$ cat src/rtl/sh_link_pkg.sv
// Shared link definitions: scheduler state encoding and packet geometry,
// used by link_sched and by the sync block.
package sh_link_pkg;

   typedef enum logic [2:0] {
      IDLE      = 3'd0,
      LISTEN    = 3'd1,
      RX_ACTIVE = 3'd2,
      GUARD     = 3'd3,
      TX_ARM    = 3'd4,
      TX_ACTIVE = 3'd5
   } link_state_t;

   localparam int PACKET_SIZE   = 64;
   localparam int PREAMBLE_SIZE = 8;
   localparam int TMR_W         = 16;
   localparam int PCNT_W        = 7;

   // A received packet includes one trailing sample beyond the payload.
   localparam logic [PCNT_W-1:0] RX_PULSES = PCNT_W'(PACKET_SIZE + 1);
   localparam logic [PCNT_W-1:0] TX_PULSES = PCNT_W'(PACKET_SIZE + PREAMBLE_SIZE);

   function automatic logic [15:0] sat_inc16(input logic [15:0] v);
      logic [15:0] r;
      if (v == 16'hFFFF) begin
         r = v;
      end else begin
         r = v + 16'd1;
      end
      return r;
   endfunction

endpackage

$ cat src/rtl/link_timer.sv
// Loadable down-counter shared by the listen window, guard and timeout checks.
// expired is high during the last cycle of a loaded interval.
module link_timer
   import sh_link_pkg::*;
#(
   parameter int W = TMR_W
) (
   input  logic         clk,
   input  logic         rst,
   input  logic         load,
   input  logic [W-1:0] load_val,
   output logic         expired
);

   logic [W-1:0] count;

   // Load wins over decrement; the counter parks at zero.
   always_ff @(posedge clk or posedge rst) begin
      if (rst) begin
         count <= '0;
      end else if (load) begin
         count <= load_val;
      end else if (count != '0) begin
         count <= count - W'(1);
      end else begin
         count <= count;
      end
   end

   assign expired = (count == W'(1));

endmodule

$ cat src/rtl/link_sched.sv
// Half-duplex link scheduler: listen / receive / guard / transmit sequencing.
// Optional statistics counters are enabled with the LINK_SCHED_STATS_EN macro.
module link_sched
   import sh_link_pkg::*;
#(
   parameter int LISTEN_CYCLES = 20000,
   parameter int GUARD_CYCLES  = 1000,
   parameter int RX_TIMEOUT    = 14000,
   parameter int TX_TIMEOUT    = 12000
) (
   input  logic        clk,
   input  logic        rst,
   input  logic        tx_req,
   input  logic        sh_en,
   input  logic        fsm_rst,
   output logic        RX,
   output logic        tx_rdy,
   output logic        tx_done,
   output logic        rx_done,
   output logic        timeout,
   output logic        busy,
   output logic [15:0] rx_pkt_cnt,
   output logic [15:0] tx_pkt_cnt,
   output logic [15:0] to_cnt
);

   link_state_t       state;
   link_state_t       nxt;
   logic [PCNT_W-1:0] pulse_cnt;
   logic [PCNT_W-1:0] cnt_inc;
   logic              tmr_reload;
   logic              tmr_load;
   logic [TMR_W-1:0]  tmr_val;
   logic              tmr_exp;
   logic              rx_ev;
   logic              tx_ev;
   logic              to_ev;

   assign cnt_inc = pulse_cnt + PCNT_W'(1);

   link_timer #(.W(TMR_W)) u_timer (
      .clk      (clk),
      .rst      (rst),
      .load     (tmr_load),
      .load_val (tmr_val),
      .expired  (tmr_exp)
   );

   // Next-state decision; sh_en takes priority over a coincident timer expiry.
   always_comb begin
      nxt        = state;
      tmr_reload = 1'b0;
      rx_ev      = 1'b0;
      tx_ev      = 1'b0;
      to_ev      = 1'b0;
      case (state)
         IDLE: begin
            if (tx_req) begin
               nxt = TX_ARM;
            end else begin
               nxt = LISTEN;
            end
         end
         LISTEN: begin
            if (fsm_rst) begin
               nxt = RX_ACTIVE;
            end else if (tmr_exp) begin
               if (tx_req) begin
                  nxt = GUARD;
               end else begin
                  tmr_reload = 1'b1;
               end
            end else begin
               nxt = LISTEN;
            end
         end
         RX_ACTIVE: begin
            if (sh_en) begin
               if (cnt_inc == RX_PULSES) begin
                  rx_ev = 1'b1;
                  nxt   = GUARD;
               end else begin
                  tmr_reload = 1'b1;
               end
            end else if (tmr_exp) begin
               to_ev = 1'b1;
               nxt   = GUARD;
            end else begin
               nxt = RX_ACTIVE;
            end
         end
         GUARD: begin
            if (tmr_exp) begin
               if (tx_req) begin
                  nxt = TX_ARM;
               end else begin
                  nxt = LISTEN;
               end
            end else begin
               nxt = GUARD;
            end
         end
         TX_ARM: begin
            nxt = TX_ACTIVE;
         end
         TX_ACTIVE: begin
            if (sh_en) begin
               if (cnt_inc == TX_PULSES) begin
                  tx_ev = 1'b1;
                  nxt   = GUARD;
               end else begin
                  tmr_reload = 1'b1;
               end
            end else if (tmr_exp) begin
               to_ev = 1'b1;
               nxt   = GUARD;
            end else begin
               nxt = TX_ACTIVE;
            end
         end
         default: begin
            nxt = IDLE;
         end
      endcase
   end

   // Every state change (and every in-state restart) reloads the single timer.
   always_comb begin
      tmr_load = (nxt != state) || tmr_reload;
      case (nxt)
         LISTEN:    tmr_val = TMR_W'(LISTEN_CYCLES);
         RX_ACTIVE: tmr_val = TMR_W'(RX_TIMEOUT);
         GUARD:     tmr_val = TMR_W'(GUARD_CYCLES);
         TX_ACTIVE: tmr_val = TMR_W'(TX_TIMEOUT);
         default:   tmr_val = '0;
      endcase
   end

   // State register with outputs registered from the next state.
   always_ff @(posedge clk or posedge rst) begin
      if (rst) begin
         state     <= IDLE;
         pulse_cnt <= '0;
         RX        <= 1'b0;
         tx_rdy    <= 1'b0;
         tx_done   <= 1'b0;
         rx_done   <= 1'b0;
         timeout   <= 1'b0;
         busy      <= 1'b0;
      end else begin
         state   <= nxt;
         RX      <= (nxt == LISTEN) || (nxt == RX_ACTIVE);
         tx_rdy  <= (nxt == TX_ARM);
         tx_done <= tx_ev;
         rx_done <= rx_ev;
         timeout <= to_ev;
         busy    <= (nxt != IDLE);
         if (nxt != state) begin
            pulse_cnt <= '0;
         end else if (sh_en && ((state == RX_ACTIVE) || (state == TX_ACTIVE))) begin
            pulse_cnt <= cnt_inc;
         end else begin
            pulse_cnt <= pulse_cnt;
         end
      end
   end

`ifdef LINK_SCHED_STATS_EN
   // Saturating packet statistics, updated together with the status pulses.
   always_ff @(posedge clk or posedge rst) begin
      if (rst) begin
         rx_pkt_cnt <= 16'd0;
         tx_pkt_cnt <= 16'd0;
         to_cnt     <= 16'd0;
      end else begin
         rx_pkt_cnt <= rx_ev ? sat_inc16(rx_pkt_cnt) : rx_pkt_cnt;
         tx_pkt_cnt <= tx_ev ? sat_inc16(tx_pkt_cnt) : tx_pkt_cnt;
         to_cnt     <= to_ev ? sat_inc16(to_cnt)     : to_cnt;
      end
   end
`else
   assign rx_pkt_cnt = 16'd0;
   assign tx_pkt_cnt = 16'd0;
   assign to_cnt     = 16'd0;
`endif

endmodule
$ cat config.mk
export PLATFORM = ihp-sg13g2
export DESIGN_NAME = link_sched
export DESIGN_NICKNAME = d
export VERILOG_FILES = /design/src/rtl/sh_link_pkg.sv /design/src/rtl/link_timer.sv /design/src/rtl/link_sched.sv
export SDC_FILE = /design/constraint.sdc
export NUM_CORES = 1
export LEC_CHECK = 0
export BUFFER_PORTS_ARGS = -buffer_cell sg13g2_buf_1
export CAP_MARGIN = 20
export CORE_MARGIN = 20
export CORE_UTILIZATION = 55
export CTS_BUF_LIST = sg13g2_buf_8
export CTS_CLUSTER_SIZE = 5
export DETAILED_ROUTE_END_ITERATION = 7
export GPL_TIMING_DRIVEN = 0
export HOLD_SLACK_MARGIN = 0.15
export PLACE_DENSITY = 0.79
export SYNTH_ARGS = -nofsm -noshare
export SYNTH_HDL_FRONTEND = slang
export SYNTH_SLANG_ARGS = --single-unit
$ cat constraint.sdc
create_clock -name clk -period 2 [get_ports clk]
set_input_delay 0.1 -clock clk [delete_from_list [all_inputs] [get_ports clk]]
set_output_delay 0.1 -clock clk [all_outputs]
set_load 0.03 [all_outputs]
# == After elaboration in Yosys (flattened, before gate mapping) ==
# Cells that the tools add are included.
# totals
n_memories,0
ram_bits,0
in_bits,5
output_inout_bits,54
ff_bits,32
latch_bits,0
word_cells,69
mem_bits_ro,0
# op_classes
multipliers,0
muxes,34
n_addsub,2
bitwise_logic,0
div_mod_pow,0
n_eq_ne,14
reduce_logical,10
magnitude_cmp,0
shift,0
# ops
operator,n
$pmux 15 s4,1
$mux 16,2
$mux 3,10
$pmux 3 s6,1
$mux 1,17
$eq 16x1->1 const B,1
$reduce_bool 16->1,1
$sub 16x1->16 const B,1
$eq 7x7->1 const B,2
$mux 7,2
$eq 3x2->1 const B,4
$eq 3x3->1 const B,4
$add 7x1->7 const B,1
$eq 3x1->1 const B,2
$reduce_bool 2->1,2
$logic_not 3->1,1
$logic_or 1x1->1,3
$ne 3x3->1,1
$pmux 1 s3,1
$reduce_bool 3->1,1
$reduce_or 2->1,1
$logic_and 1x1->1,1

# == Longest topological paths before layout ==
# Gate-level depths: netlist of run 1.
# depth
depth_word,8
mapped_depth,10
ltp_nobuf,8

# == Hierarchy ==
# Synthesis of run 1 repeated with hierarchy kept, for this count alone.
# hier_totals
cells_unflattened,295
area_unflattened_um2,4022.2
# by_module_without_submodules
module,instances,cells_each,area_per_inst_um2,seq_area_each_um2
link_sched,1,177,2282.3,783.8
link_timer,1,118,1739.9,783.8

# == Worst setup path after synthesis of run 1 ==
# OpenSTA, ideal clock, no wires.
# synth_path
kind,register to register
start,register u_timer.count[5]
end,register u_timer.count[4]
synth_period_minus_slack_ns,1.435
path_buffers,2
t_arrival_ns,1.317
required_time_ns,1.882
setup_ns,0.118
path_stages_with_launch,10
path_slack_ns,0.565
cell_sequence,dfrbpq_1 > nor4_2 > nand4_1 > nor4_1 > nand2b_1 > a221oi_1 > buf_4 > and3_1 > buf_8 > mux2_1
# synth_between
elab_chain_cells,7
elab_cells_between_ends,22
cone_classes,eq/ne: 6; mux: 13; reduce/logical: 3
# synth_lines
element,line_no,rtl
"start, declared",link_timer.sv:15,logic [W-1:0] count;
"start signal, assigned",link_timer.sv:22,count <= load_val;
"start signal, assigned",link_timer.sv:24,count <= count - W'(1);
"start signal, assigned",link_timer.sv:26,count <= count;
$eq 16x1->1,link_timer.sv:30,assign expired = (count == W'(1));
"$mux 1, or another cell as far along",link_sched.sv:85,end else if (tmr_exp) begin
"$mux 3, on equally long branches","link_sched.sv:78, link_sched.sv:65, link_sched.sv:107",
$pmux 3 s6,link_sched.sv:56,case (state)
"$eq 3x3->1, or another cell as far along",link_sched.sv:130,case (nxt)
$pmux 15 s4 / $logic_or 1x1->1 (equally long branches),"link_sched.sv:130, link_sched.sv:129",
$mux 16 / $reduce_bool 2->1 (equally long branches),n/a,
# Several ways; a longest one is shown, not always the timed one.
# A chain may end at the register's enable or synchronous reset.

# == Final worst setup path of run 1 ==
# layout_path
start,register u_timer.count[5]
end,register u_timer.count[11]
# The elaborated chain is that of the path after synthesis.

==> reports/qor.txt, run 1 <==
Result of the run: complete, no violations
Vias after detailed routing: 1699
Post-synthesis instance area: 3763 um2
Core Footprint: 6516 um2
Most used flip-flop cell after synthesis: sg13g2_dfrbpq_1
Avg Cell Area, Syn: 14.87 um2
Port Buffer Count: 10
Via count of the first global-routing pass: 1792
Maximum VDD drop: 0.006624 V
GRT overflow: 0
Number of routed nets with antenna violations: 0
Category of the worst setup path launch point: flop
Detailed-route wire length per cell: 20.51 um
CP max stage cell: sg13g2_nor4_2
Cell internal power dissipation: 2115 uW
Final Instance Area: 4487 um2
Time the worst path needs with I/O delays and setup: 1.879 ns
Clock-pin transition on the worst setup and hold timing paths: 0.03 ns
Sequential fraction of design power: 43.1%
Count of unresolved DRC violations after routing: 0
Synth cell count leaders: sg13g2_buf_1 (50), sg13g2_dfrbpq_1 (32), sg13g2_and2_1 (16)
Crit path setup slack, layout: 0.1207 ns
Most common cell in the netlist: sg13g2_buf_1
Part of the cycle the worst path needs: 93.96%
Number of diodes: 0
Critical path endpoint category: flop
Post-Place Worst Slack: -0.02124 ns
Gate Count Post-Synth: 253
Total wire length after detailed routing: 6789 um
Clock latency on the worst-skew pair: 0.17 ns
Area growth from synthesis to layout: 19.24%
Fin Clk Skew: 0.002687 ns
Sequential area share after synthesis: 41.66%
Sw Ratio: 29.54%
Largest stage delay on the critical path: 0.23 ns
Setup violation total in the final timing report: 0
Number of max-fanout violations in the final report: 0
Io pins: 59
Total of max-cap violations: 0
Relative contribution of combinational cells to total power: 40.3%
Synthesized flop and latch total: 32
CTS tree: built
Final weighted congestion of routability-driven global placement: 0.5219
Synth warn: 1
Leakage: 0.1481 uW
CP Data Arrival Time: 1.93 ns
Max frequency: 0.5321 GHz
DRT Pass-1 Iters: 4
Initial core utilization: 57.76%
Flop-to-flop setup slack: 0.12 ns
Maximum number of pins on one net before global-route repair: 9
Max-slew violation total from the final report: 0
Initial antenna violation count: 0
Reported net switching power: 886.9 uW
Largest cells by area after synthesis: sg13g2_dfrbpq_1 (42%), sg13g2_buf_1 (9.6%), sg13g2_xnor2_1 (5.4%)
Basic-gate share of the synthesized area counting and, or, nand and nor cells: 27.48%
Total Neg Setup Slack: 0 ns
Well Taps: 0
CP Class: flop to flop
Number of clock sinks: 32
Portion of synthesized cell area occupied by the leading cell type: 41.66%
Overall die height: 122.7 um
Most repeated library cell on the critical path: sg13g2_buf_2
Placed Instance Area: 4249 um2
Num CTS Buffers: 9
Compound-Gate Fraction of Synth Area: 6.750%
HP Class: input pin to flop
Starting DRC count in detailed routing: 116
Library cell occupying the most area in the post-synthesis netlist: sg13g2_dfrbpq_1
Fraction of final layout cells sized beyond drive strength 1: 9.366%
Die footprint: 15060 um2
Number of distinct library cells after synthesis: 36
Share of synthesized area spent on multiplexers: 4.822%
Clock tree root driver cell: sg13g2_buf_8
Final-report hold violation count: 0
Post-synthesis xor/xnor area fraction: 6.172%
Buffer levels on the longest clock path: 2
Highest fanout seen on the critical path: 8
Number of inserted filler cells in the final layout: 331
Critical Path RT: 2.05 ns
Aggregate global-route resource usage: 6.742%
Worst-Margin Slew: 0.2675 ns
Critical Path, Cell by Cell: nor4_2 -> nand4_1 -> buf_2 -> nor4_1 -> nand2b_1 -> a221oi_1 -> buf_4 -> buf_1 -> and3_1 -> buf_8 -> buf_2 -> mux2_1
Global-route wire length before repair: 11330 um
Chip Width: 122.7 um
Overall power after layout: 3002 uW
Share of total power in the clock network: 16.6%
Power density relative to cell area: 669.1 nW/um2
Vias per Instance: 5.133
Dominant combinational cell family by area after synthesis: simple AND/OR/NAND/NOR gates
Layout Utilization: 68.87%
Max-slew headroom at the worst pin: 89.33%
Layout net count: 338
Placement Rows: 21
Detailed placer's ending HPWL: 5500 um
Setup repair after global routing missed its margin: false
Deepest level of the CTS H-tree: 3
-- routing by layer --
| metal | wire [um] | vias up | global-route usage, % |
|---|---|---|---|
| Metal5 | 0 | - | 0 |
| Metal2 | 3837 | 726 | 18.36 |
| Metal1 | - | 945 | - |
| Metal4 | 186 | 0 | 0 |
| Metal3 | 2765 | 28 | 9.727 |
-- critical path: cells and delay by family, from the launching register on --
family          cells  cell delay [ns]
flops               1             0.21
mux                 1             0.15
compound gates      1             0.08
buf+inv             5             0.57
simple gates        5             0.75
-- per-stage QoR --
step / hold WS, ns / instances
global placement: 0.3196 / 310
floorplan: 0.1600 / 300
CTS: 0.1519 / 331
global route: 0.1704 / 331
detailed placement: 0.3177 / 320
finish: 0.1579 / 331
-- kinds of logic after synthesis --
group	after synthesis
AND/OR/NAND/NOR	104
buffers and inverters	64
flip-flops	32
AO/OA/AOI/OAI	26
XOR/XNOR	16
multiplexers	10
other	1
-- path summary, 6_finish.rpt --
path,from,end,depth (start not counted)
min,tx_req,tx_rdy,3
max,u_timer.count[5],u_timer.count[11],12
max reg2reg,u_timer.count[5],u_timer.count[11],12
min in group asynchronous,rst,u_timer.count[9],3
max in group asynchronous,rst,pulse_cnt[1],4
min reg2reg,u_timer.count[15],u_timer.count[15],2
-- layout by cell type (no fill, tap or decap), types with 8 or more instances in the layout --
cell and n:
sg13g2_and2_1 16, sg13g2_buf_8 10, sg13g2_nor2_1 15, sg13g2_buf_1 68, sg13g2_xnor2_1 14, sg13g2_mux2_1 10
sg13g2_nand2_1 8, sg13g2_a21oi_1 13, sg13g2_o21ai_1 9, sg13g2_nand4_1 8, sg13g2_nand2b_1 8, sg13g2_tielo 48
sg13g2_dfrbpq_1 32
-- state kept, by name, indices dropped and copies added, names as in the netlist --
register	flops
u_timer.count	16
pulse_cnt	7
state	3
RX	1
busy	1
rx_done	1
timeout	1
tx_done	1
tx_rdy	1
-- power groups by stage --
stage	clock network (uW)	registers (uW)	logic, uW
after floorplan	0	1290	962
after global placement	0	1290	1130
after detailed placement	0	1300	1190
after CTS	510	1290	1200
after global routing	535	1310	1330
final	499	1290	1210
-- area by class of cell --
cell class,instances,area [um2],share of cell area (%)
buffer,55,433.6,9.664
tie,48,348.4,7.764
timing repair buffer,22,166.9,3.720
multi-input combinational,156,1706,38.01
clock buffer,9,212.3,4.731
sequential,32,1568,34.94
inverter,9,52.62,1.173
-- what timing repair did --
item / CTS / global route
hold buffers: 0 / 0
endpoints found under the setup margin: 6 / 6
resized for setup: 1 / 3
endpoints found under the hold margin: 0 / 0
setup buffers: 2 / 0
pin swaps: 1 / 0
Note: power is estimated with default switching activity, not from simulation.
==> run 2, diff against run 1 <==
- ABC_AREA: not set -> 1
- PLACE_DENSITY: 0.79 -> 0.78
==> run 2 against run 1 <==
  * Worst setup slack improved by 0.037 ns
  * Combinational power fell by 39%
  * Critical path type unchanged
  * Largest power group unchanged
  * Area after synthesis rose by 1.7%
==> reports/qor.txt, run 2 <==
Register with the most flip-flops: u_timer.count
Synth warn: 1
Fraction of final layout cells sized beyond drive strength 1: 9.893%
Synthesized flop and latch total: 32
Starting DRC count in detailed routing: 79
Critical path endpoint category: flop
Sw Ratio: 29.34%
Number of diodes: 0
GRT overflow: 0
Setup repair after global routing missed its margin: true
Largest cells by area after synthesis: sg13g2_dfrbpq_1 (41%), sg13g2_buf_1 (9.1%), sg13g2_nand2_1 (9.1%)
Commonest non-fill, non-tap cell in the layout: sg13g2_buf_1
Area growth from synthesis to layout: 17.92%
Largest registers: u_timer.count: 16 flops, pulse_cnt: 7 flops, state: 3 flops
Number of logic stages on the critical path including buffering: 13
Max-slew headroom at the worst pin: 89.70%
Reported net switching power: 722.2 uW
CP max stage cell: sg13g2_nand4_1
Most used cells in the layout excluding fill and tap cells: sg13g2_buf_1 (65), sg13g2_nand2_1 (48), sg13g2_tielo (48)
Die footprint: 15230 um2
Number of distinct library cells after synthesis: 30
Vias per Instance: 5.152
Global-route wire length before repair: 11810 um
Cell internal power dissipation: 1739 uW
CP Data Arrival Time: 1.88 ns
Category of the worst setup path launch point: flop
Deepest level of the CTS H-tree: 3
Layout net count: 381
Sequential fraction of design power: 49.3%
Placement Rows: 21
Detailed placer's ending HPWL: 5810 um
Layout Utilization: 68.46%
Number of clock sinks: 32
Most used flip-flop cell after synthesis: sg13g2_dfrbpq_1
Total wire length after detailed routing: 7206 um
Io pins: 59
Max-slew violation total from the final report: 0
CP Class: flop to flop
Vias after detailed routing: 1927
Highest fanout seen on the critical path: 8
Final weighted congestion of routability-driven global placement: 0.5707
Clock tree root driver cell: sg13g2_buf_8
Avg Cell Area, Syn: 12.76 um2
Aggregate global-route resource usage: 6.884%
Library cell occupying the most area in the post-synthesis netlist: sg13g2_dfrbpq_1
Buffer levels on the longest clock path: 2
Detailed-route wire length per cell: 19.27 um
Total of max-cap violations: 0
Count of hold-fix buffers inserted at cts: 0
Path depth of the worst reg2reg path: 13
Maximum number of pins on one net before global-route repair: 9
Gate Count Post-Synth: 300
Via count of the first global-routing pass: 2029
DRT Pass-1 Iters: 4
Initial core utilization: 58.05%
Final-report hold violation count: 0
Relative contribution of combinational cells to total power: 30.1%
Well Taps: 0
Number of buffer and inverter stages on the critical path: 3
Portion of synthesized cell area occupied by the leading cell type: 40.97%
Total Neg Setup Slack: 0 ns
Initial antenna violation count: 0
Setup violation total in the final timing report: 0
Number of max-fanout violations in the final report: 0
CTS tree: built
Largest stage delay on the critical path: 0.22 ns
Core Footprint: 6592 um2
Worst Hold Path Cells: 4
Leakage: 0.1498 uW
Clock-pin transition on the worst setup and hold timing paths: 0.03 ns
Port Buffer Count: 10
Sequential area share after synthesis: 40.97%
Largest delay contributor family on the critical path: simple AND/OR/NAND/NOR gates
Num CTS Buffers: 9
Max reg flops: 16
Number of routed nets with antenna violations: 0
Worst-Margin Slew: 0.2581 ns
Power density relative to cell area: 545.4 nW/um2
Most repeated library cell on the critical path: sg13g2_nand3_1
Critical Path RT: 2.04 ns
Overall die height: 123.4 um
Time the worst path needs with I/O delays and setup: 1.843 ns
HP Class: input pin to flop
Result of the run: complete, no violations
Post-synthesis instance area: 3827 um2
Worst slack on hold paths: 0.2324 ns
Fin Clk Skew: 0.002717 ns
Maximum VDD drop: 0.004654 V
Max frequency: 0.5427 GHz
Share of total power in the clock network: 20.7%
Count of unresolved DRC violations after routing: 0
Clock latency on the worst-skew pair: 0.17 ns
Chip Width: 123.4 um
Number of setup buffers added after CTS: 0
Part of the cycle the worst path needs: 92.13%
Critical Path, Cell by Cell: nand2_2 -> nor2_2 -> nand3_1 -> o21ai_1 -> nand4_1 -> nand3_1 -> nand2_2 -> nand3_1 -> buf_4 -> buf_8 -> buf_1 -> nand2_1 -> a21oi_1
Synth cell count leaders: sg13g2_buf_1 (48), sg13g2_nand2_1 (48), sg13g2_dfrbpq_1 (32)
run 2: changes by cell type after synthesis, moves of 4 or more:
cell,before,now
sg13g2_nand2_1,9,48
sg13g2_inv_1,7,27
sg13g2_nor2_1,15,30
sg13g2_and2_1,16,3
sg13g2_mux2_1,10,0
sg13g2_xnor2_1,14,4
sg13g2_nor2_2,0,8
sg13g2_o21ai_1,9,17
sg13g2_nand2_2,0,6
sg13g2_nand3_1,6,12
sg13g2_or2_1,6,1
sg13g2_nor4_2,4,0
run 2: power groups by stage:
stage / Sequential, uW / Clock (uW) / Combinational, uW
2_1_floorplan: 1200 / 0 / 583
3_5_place_dp: 1220 / 0 / 720
3_3_place_gp: 1210 / 0 / 693
5_1_grt: 1230 / 543 / 829
4_1_cts: 1210 / 518 / 732
6_report: 1210 / 509 / 740
run 2: timing repair:
action | in CTS | in global routing
gates resized for setup | 0 | 1
hold endpoints to repair | 0 | 0
setup endpoints to repair | 0 | 8
run 2: logic make-up after synthesis:
logic type | synth area share (%)
other | 0.1897
flip-flops | 40.97
AO/OA/AOI/OAI | 9.009
XOR/XNOR | 2.655
buffers and inverters | 14.98
AND/OR/NAND/NOR | 32.20
run 2: worst reg2reg max path: stages (launching register included):
cell and delay (ns):
sg13g2_dfrbpq_1 0.21, sg13g2_nand2_2 0.11, sg13g2_nor2_2 0.06, sg13g2_nand3_1 0.14, sg13g2_o21ai_1 0.17, sg13g2_nand4_1 0.22, sg13g2_nand3_1 0.10, sg13g2_nand2_2 0.08
sg13g2_nand3_1 0.06, sg13g2_buf_4 0.11, sg13g2_buf_8 0.08, sg13g2_buf_1 0.17, sg13g2_nand2_1 0.12, sg13g2_a21oi_1 0.10
run 2: path summary, 6_finish.rpt:
kind	slack, ns	to	from
max	0.16	u_timer.count[12]	pulse_cnt[0]
min in group asynchronous	0.30	tx_done	rst
max reg2reg	0.16	u_timer.count[12]	pulse_cnt[0]
max in group asynchronous	1.15	busy	rst
min reg2reg	0.30	u_timer.count[15]	u_timer.count[15]
min	0.23	rx_done	sh_en
run 2: metal layers:
layer	share of wire, %	wire length [um]	track usage (%)	vias to the layer above
Metal5	0	0	0	-
Metal4	3.1	220	0	0
Metal2	48	3440	16.21	842
Metal1	-	-	-	1038
Metal3	49	3544	11.82	47
run 2: cell type report:
| type | count | area [um2] |
|---|---|---|
| fill | 345 | 2079 |
| multi-input combinational | 186 | 1678 |
| sequential | 32 | 1568 |
| buffer | 51 | 401.0 |
| tie | 48 | 348.4 |
| clock buffer | 9 | 212.3 |
| inverter | 30 | 172.4 |
| timing repair buffer | 18 | 132.5 |
run 2: stage by stage:
step,setup WS (ns),cells,total power [uW],area (um2)
after floorplan,0.6094,347,1784,4168
after global placement,0.3862,357,1907,4240
after detailed placement,0.1569,365,1938,4298
after CTS,0.1450,374,2460,4511
after global routing,-0.005744,374,2600,4512
final,0.1573,374,2461,4512
==> run 3, diff against run 2 <==
- ABC_CLOCK_PERIOD_IN_PS: not set -> 2000
- PLACE_DENSITY: 0.78 -> 0.84
==> run 3 against run 2 <==
  * Wire length rose by 2.0%
  * Total power barely moved
  * Global-route usage fell by 0.086 points
  * Worst setup slack improved by 0.017 ns
  * Sequential cell count did not move
  * Cell area rose by 1.2%
==> reports/qor.txt, run 3 (synthesis gave the netlist of run 2 again) <==
Global-route wire length before repair: 11660 um
Clock-pin transition on the worst setup and hold timing paths: 0.02 ns
Initial antenna violation count: 0
Total of max-cap violations: 0
Setup repair after global routing missed its margin: false
Number of clock sinks: 32
Fin Clk Skew: 0.002430 ns
Aggregate global-route resource usage: 6.798%
Total wire length after detailed routing: 7348 um
Flop-to-flop setup slack: 0.17 ns
Layout Cells excl Fill: 381
Leakage: 0.1506 uW
Clock tree root driver cell: sg13g2_buf_8
Max reg flops: 16
Vias per Instance: 5.047
Final-report hold violation count: 0
Time the worst path needs with I/O delays and setup: 1.825 ns
Maximum number of pins on one net before global-route repair: 9
Detailed-route wire length per cell: 19.29 um
Placement Rows: 21
Detailed placer's ending HPWL: 5822 um
Max frequency: 0.5478 GHz
Max-slew headroom at the worst pin: 89.57%
Commonest non-fill, non-tap cell in the layout: sg13g2_buf_1
Worst-Margin Slew: 0.2614 ns
Buffer levels on the longest clock path: 2
Total Neg Setup Slack: 0 ns
Cell internal power dissipation: 1741 uW
CTS tree: built
Share of total power in the clock network: 20.4%
Category of the worst setup path launch point: flop
Reported net switching power: 720.0 uW
HP Class: input pin to flop
Sw Ratio: 29.25%
Sequential fraction of design power: 49.2%
Core Footprint: 6592 um2
Layout net count: 388
Well Taps: 0
Part of the cycle the worst path needs: 91.27%
CP Class: flop to flop
Fraction of final layout cells sized beyond drive strength 1: 9.974%
Highest fanout seen on the critical path: 8
Most used cells in the layout excluding fill and tap cells: sg13g2_buf_1 (71), sg13g2_nand2_1 (48), sg13g2_tielo (48)
Area growth from synthesis to layout: 19.30%
Deepest level of the CTS H-tree: 3
Overall die height: 123.4 um
Initial core utilization: 58.05%
Power density relative to cell area: 539.2 nW/um2
GRT overflow: 0
Overall power after layout: 2461 uW
DRT Pass-1 Iters: 4
Vias after detailed routing: 1923
Register with the most flip-flops: u_timer.count
Critical Path RT: 2.04 ns
Largest registers: u_timer.count: 16 flops, pulse_cnt: 7 flops, state: 3 flops
Setup violation total in the final timing report: 0
Clock latency on the worst-skew pair: 0.17 ns
Port Buffer Count: 10
Placed cell count: 365
Relative contribution of combinational cells to total power: 30.4%
Number of routed nets with antenna violations: 0
Starting DRC count in detailed routing: 103
Number of max-fanout violations in the final report: 0
Count of unresolved DRC violations after routing: 0
Maximum VDD drop: 0.004741 V
Io pins: 59
CP Data Arrival Time: 1.86 ns
Result of the run: complete, no violations
Final weighted congestion of routability-driven global placement: 0.5857
Die footprint: 15230 um2
Critical path endpoint category: flop
Number of diodes: 0
Via count of the first global-routing pass: 2016
Max-slew violation total from the final report: 0
Count of hold-fix buffers inserted at cts: 0
Num CTS Buffers: 9
Chip Width: 123.4 um
Number of inserted filler cells in the final layout: 337
run 3: what timing repair did:
action / 4_1_cts / 5_1_grt
gates resized for setup: 0 / 2
setup endpoints to repair: 0 / 5
hold endpoints to repair: 0 / 0
setup buffers: 0 / 7
run 3: power by group through the flow:
stage / clock [uW] / combinational [uW] / sequential (uW)
final: 502 / 748 / 1210
after global routing: 535 / 835 / 1230
after CTS: 509 / 734 / 1210
after detailed placement: 0 / 719 / 1220
after global placement: 0 / 692 / 1210
after floorplan: 0 / 583 / 1200
run 3: routing by layer:
layer | global-route usage [%] | wire length, um
Metal2 | 16.02 | 3554
Metal3 | 11.66 | 3583
Metal4 | 0 | 210
Metal5 | 0 | 0
run 3: critical path: stages, from the launching register on:
cell             delay (ns)
sg13g2_dfrbpq_1        0.22
sg13g2_nand2_2         0.12
sg13g2_nor3_2          0.17
sg13g2_nand3_1         0.12
sg13g2_nand2_2         0.09
sg13g2_nand4_1         0.20
sg13g2_nand3_1         0.11
sg13g2_nand2_2         0.08
sg13g2_nand3_1         0.07
sg13g2_buf_4           0.12
sg13g2_buf_8           0.08
sg13g2_buf_2           0.12
sg13g2_nand2_1         0.11
sg13g2_a21oi_1         0.10
run 3: area by class of cell:
class / instances / area, um2 / area share (%)
Multi-Input combinational cell: 186 / 1678 / 36.76
Sequential cell: 32 / 1568 / 34.34
Buffer: 51 / 401.0 / 8.784
Tie cell: 48 / 348.4 / 7.631
Clock buffer: 9 / 212.3 / 4.650
Timing Repair Buffer: 25 / 185.1 / 4.054
Inverter: 30 / 172.4 / 3.776
run 3: final timing paths:
kind	start	endpoint	cells past startpoint
min	sh_en	rx_done	4
min in group asynchronous	rst	pulse_cnt[1]	4
max reg2reg	pulse_cnt[0]	u_timer.count[4]	13
max in group asynchronous	rst	tx_rdy	4
max	pulse_cnt[0]	u_timer.count[4]	13
min reg2reg	u_timer.count[15]	u_timer.count[15]	2
run 3: through the flow:
stage / worst slack (ns) / util, % / hold WS (ns) / area [um2]
after floorplan: 0.6094 / - / 0.2701 / 4168
after global placement: 0.4079 / 64.33 / 0.2861 / 4240
after global routing: 0.04660 / 69.25 / 0.2372 / 4565
after detailed placement: 0.1459 / 65.21 / 0.2939 / 4298
final: 0.1746 / 69.25 / 0.2360 / 4565
after CTS: 0.1340 / 68.43 / 0.2216 / 4511
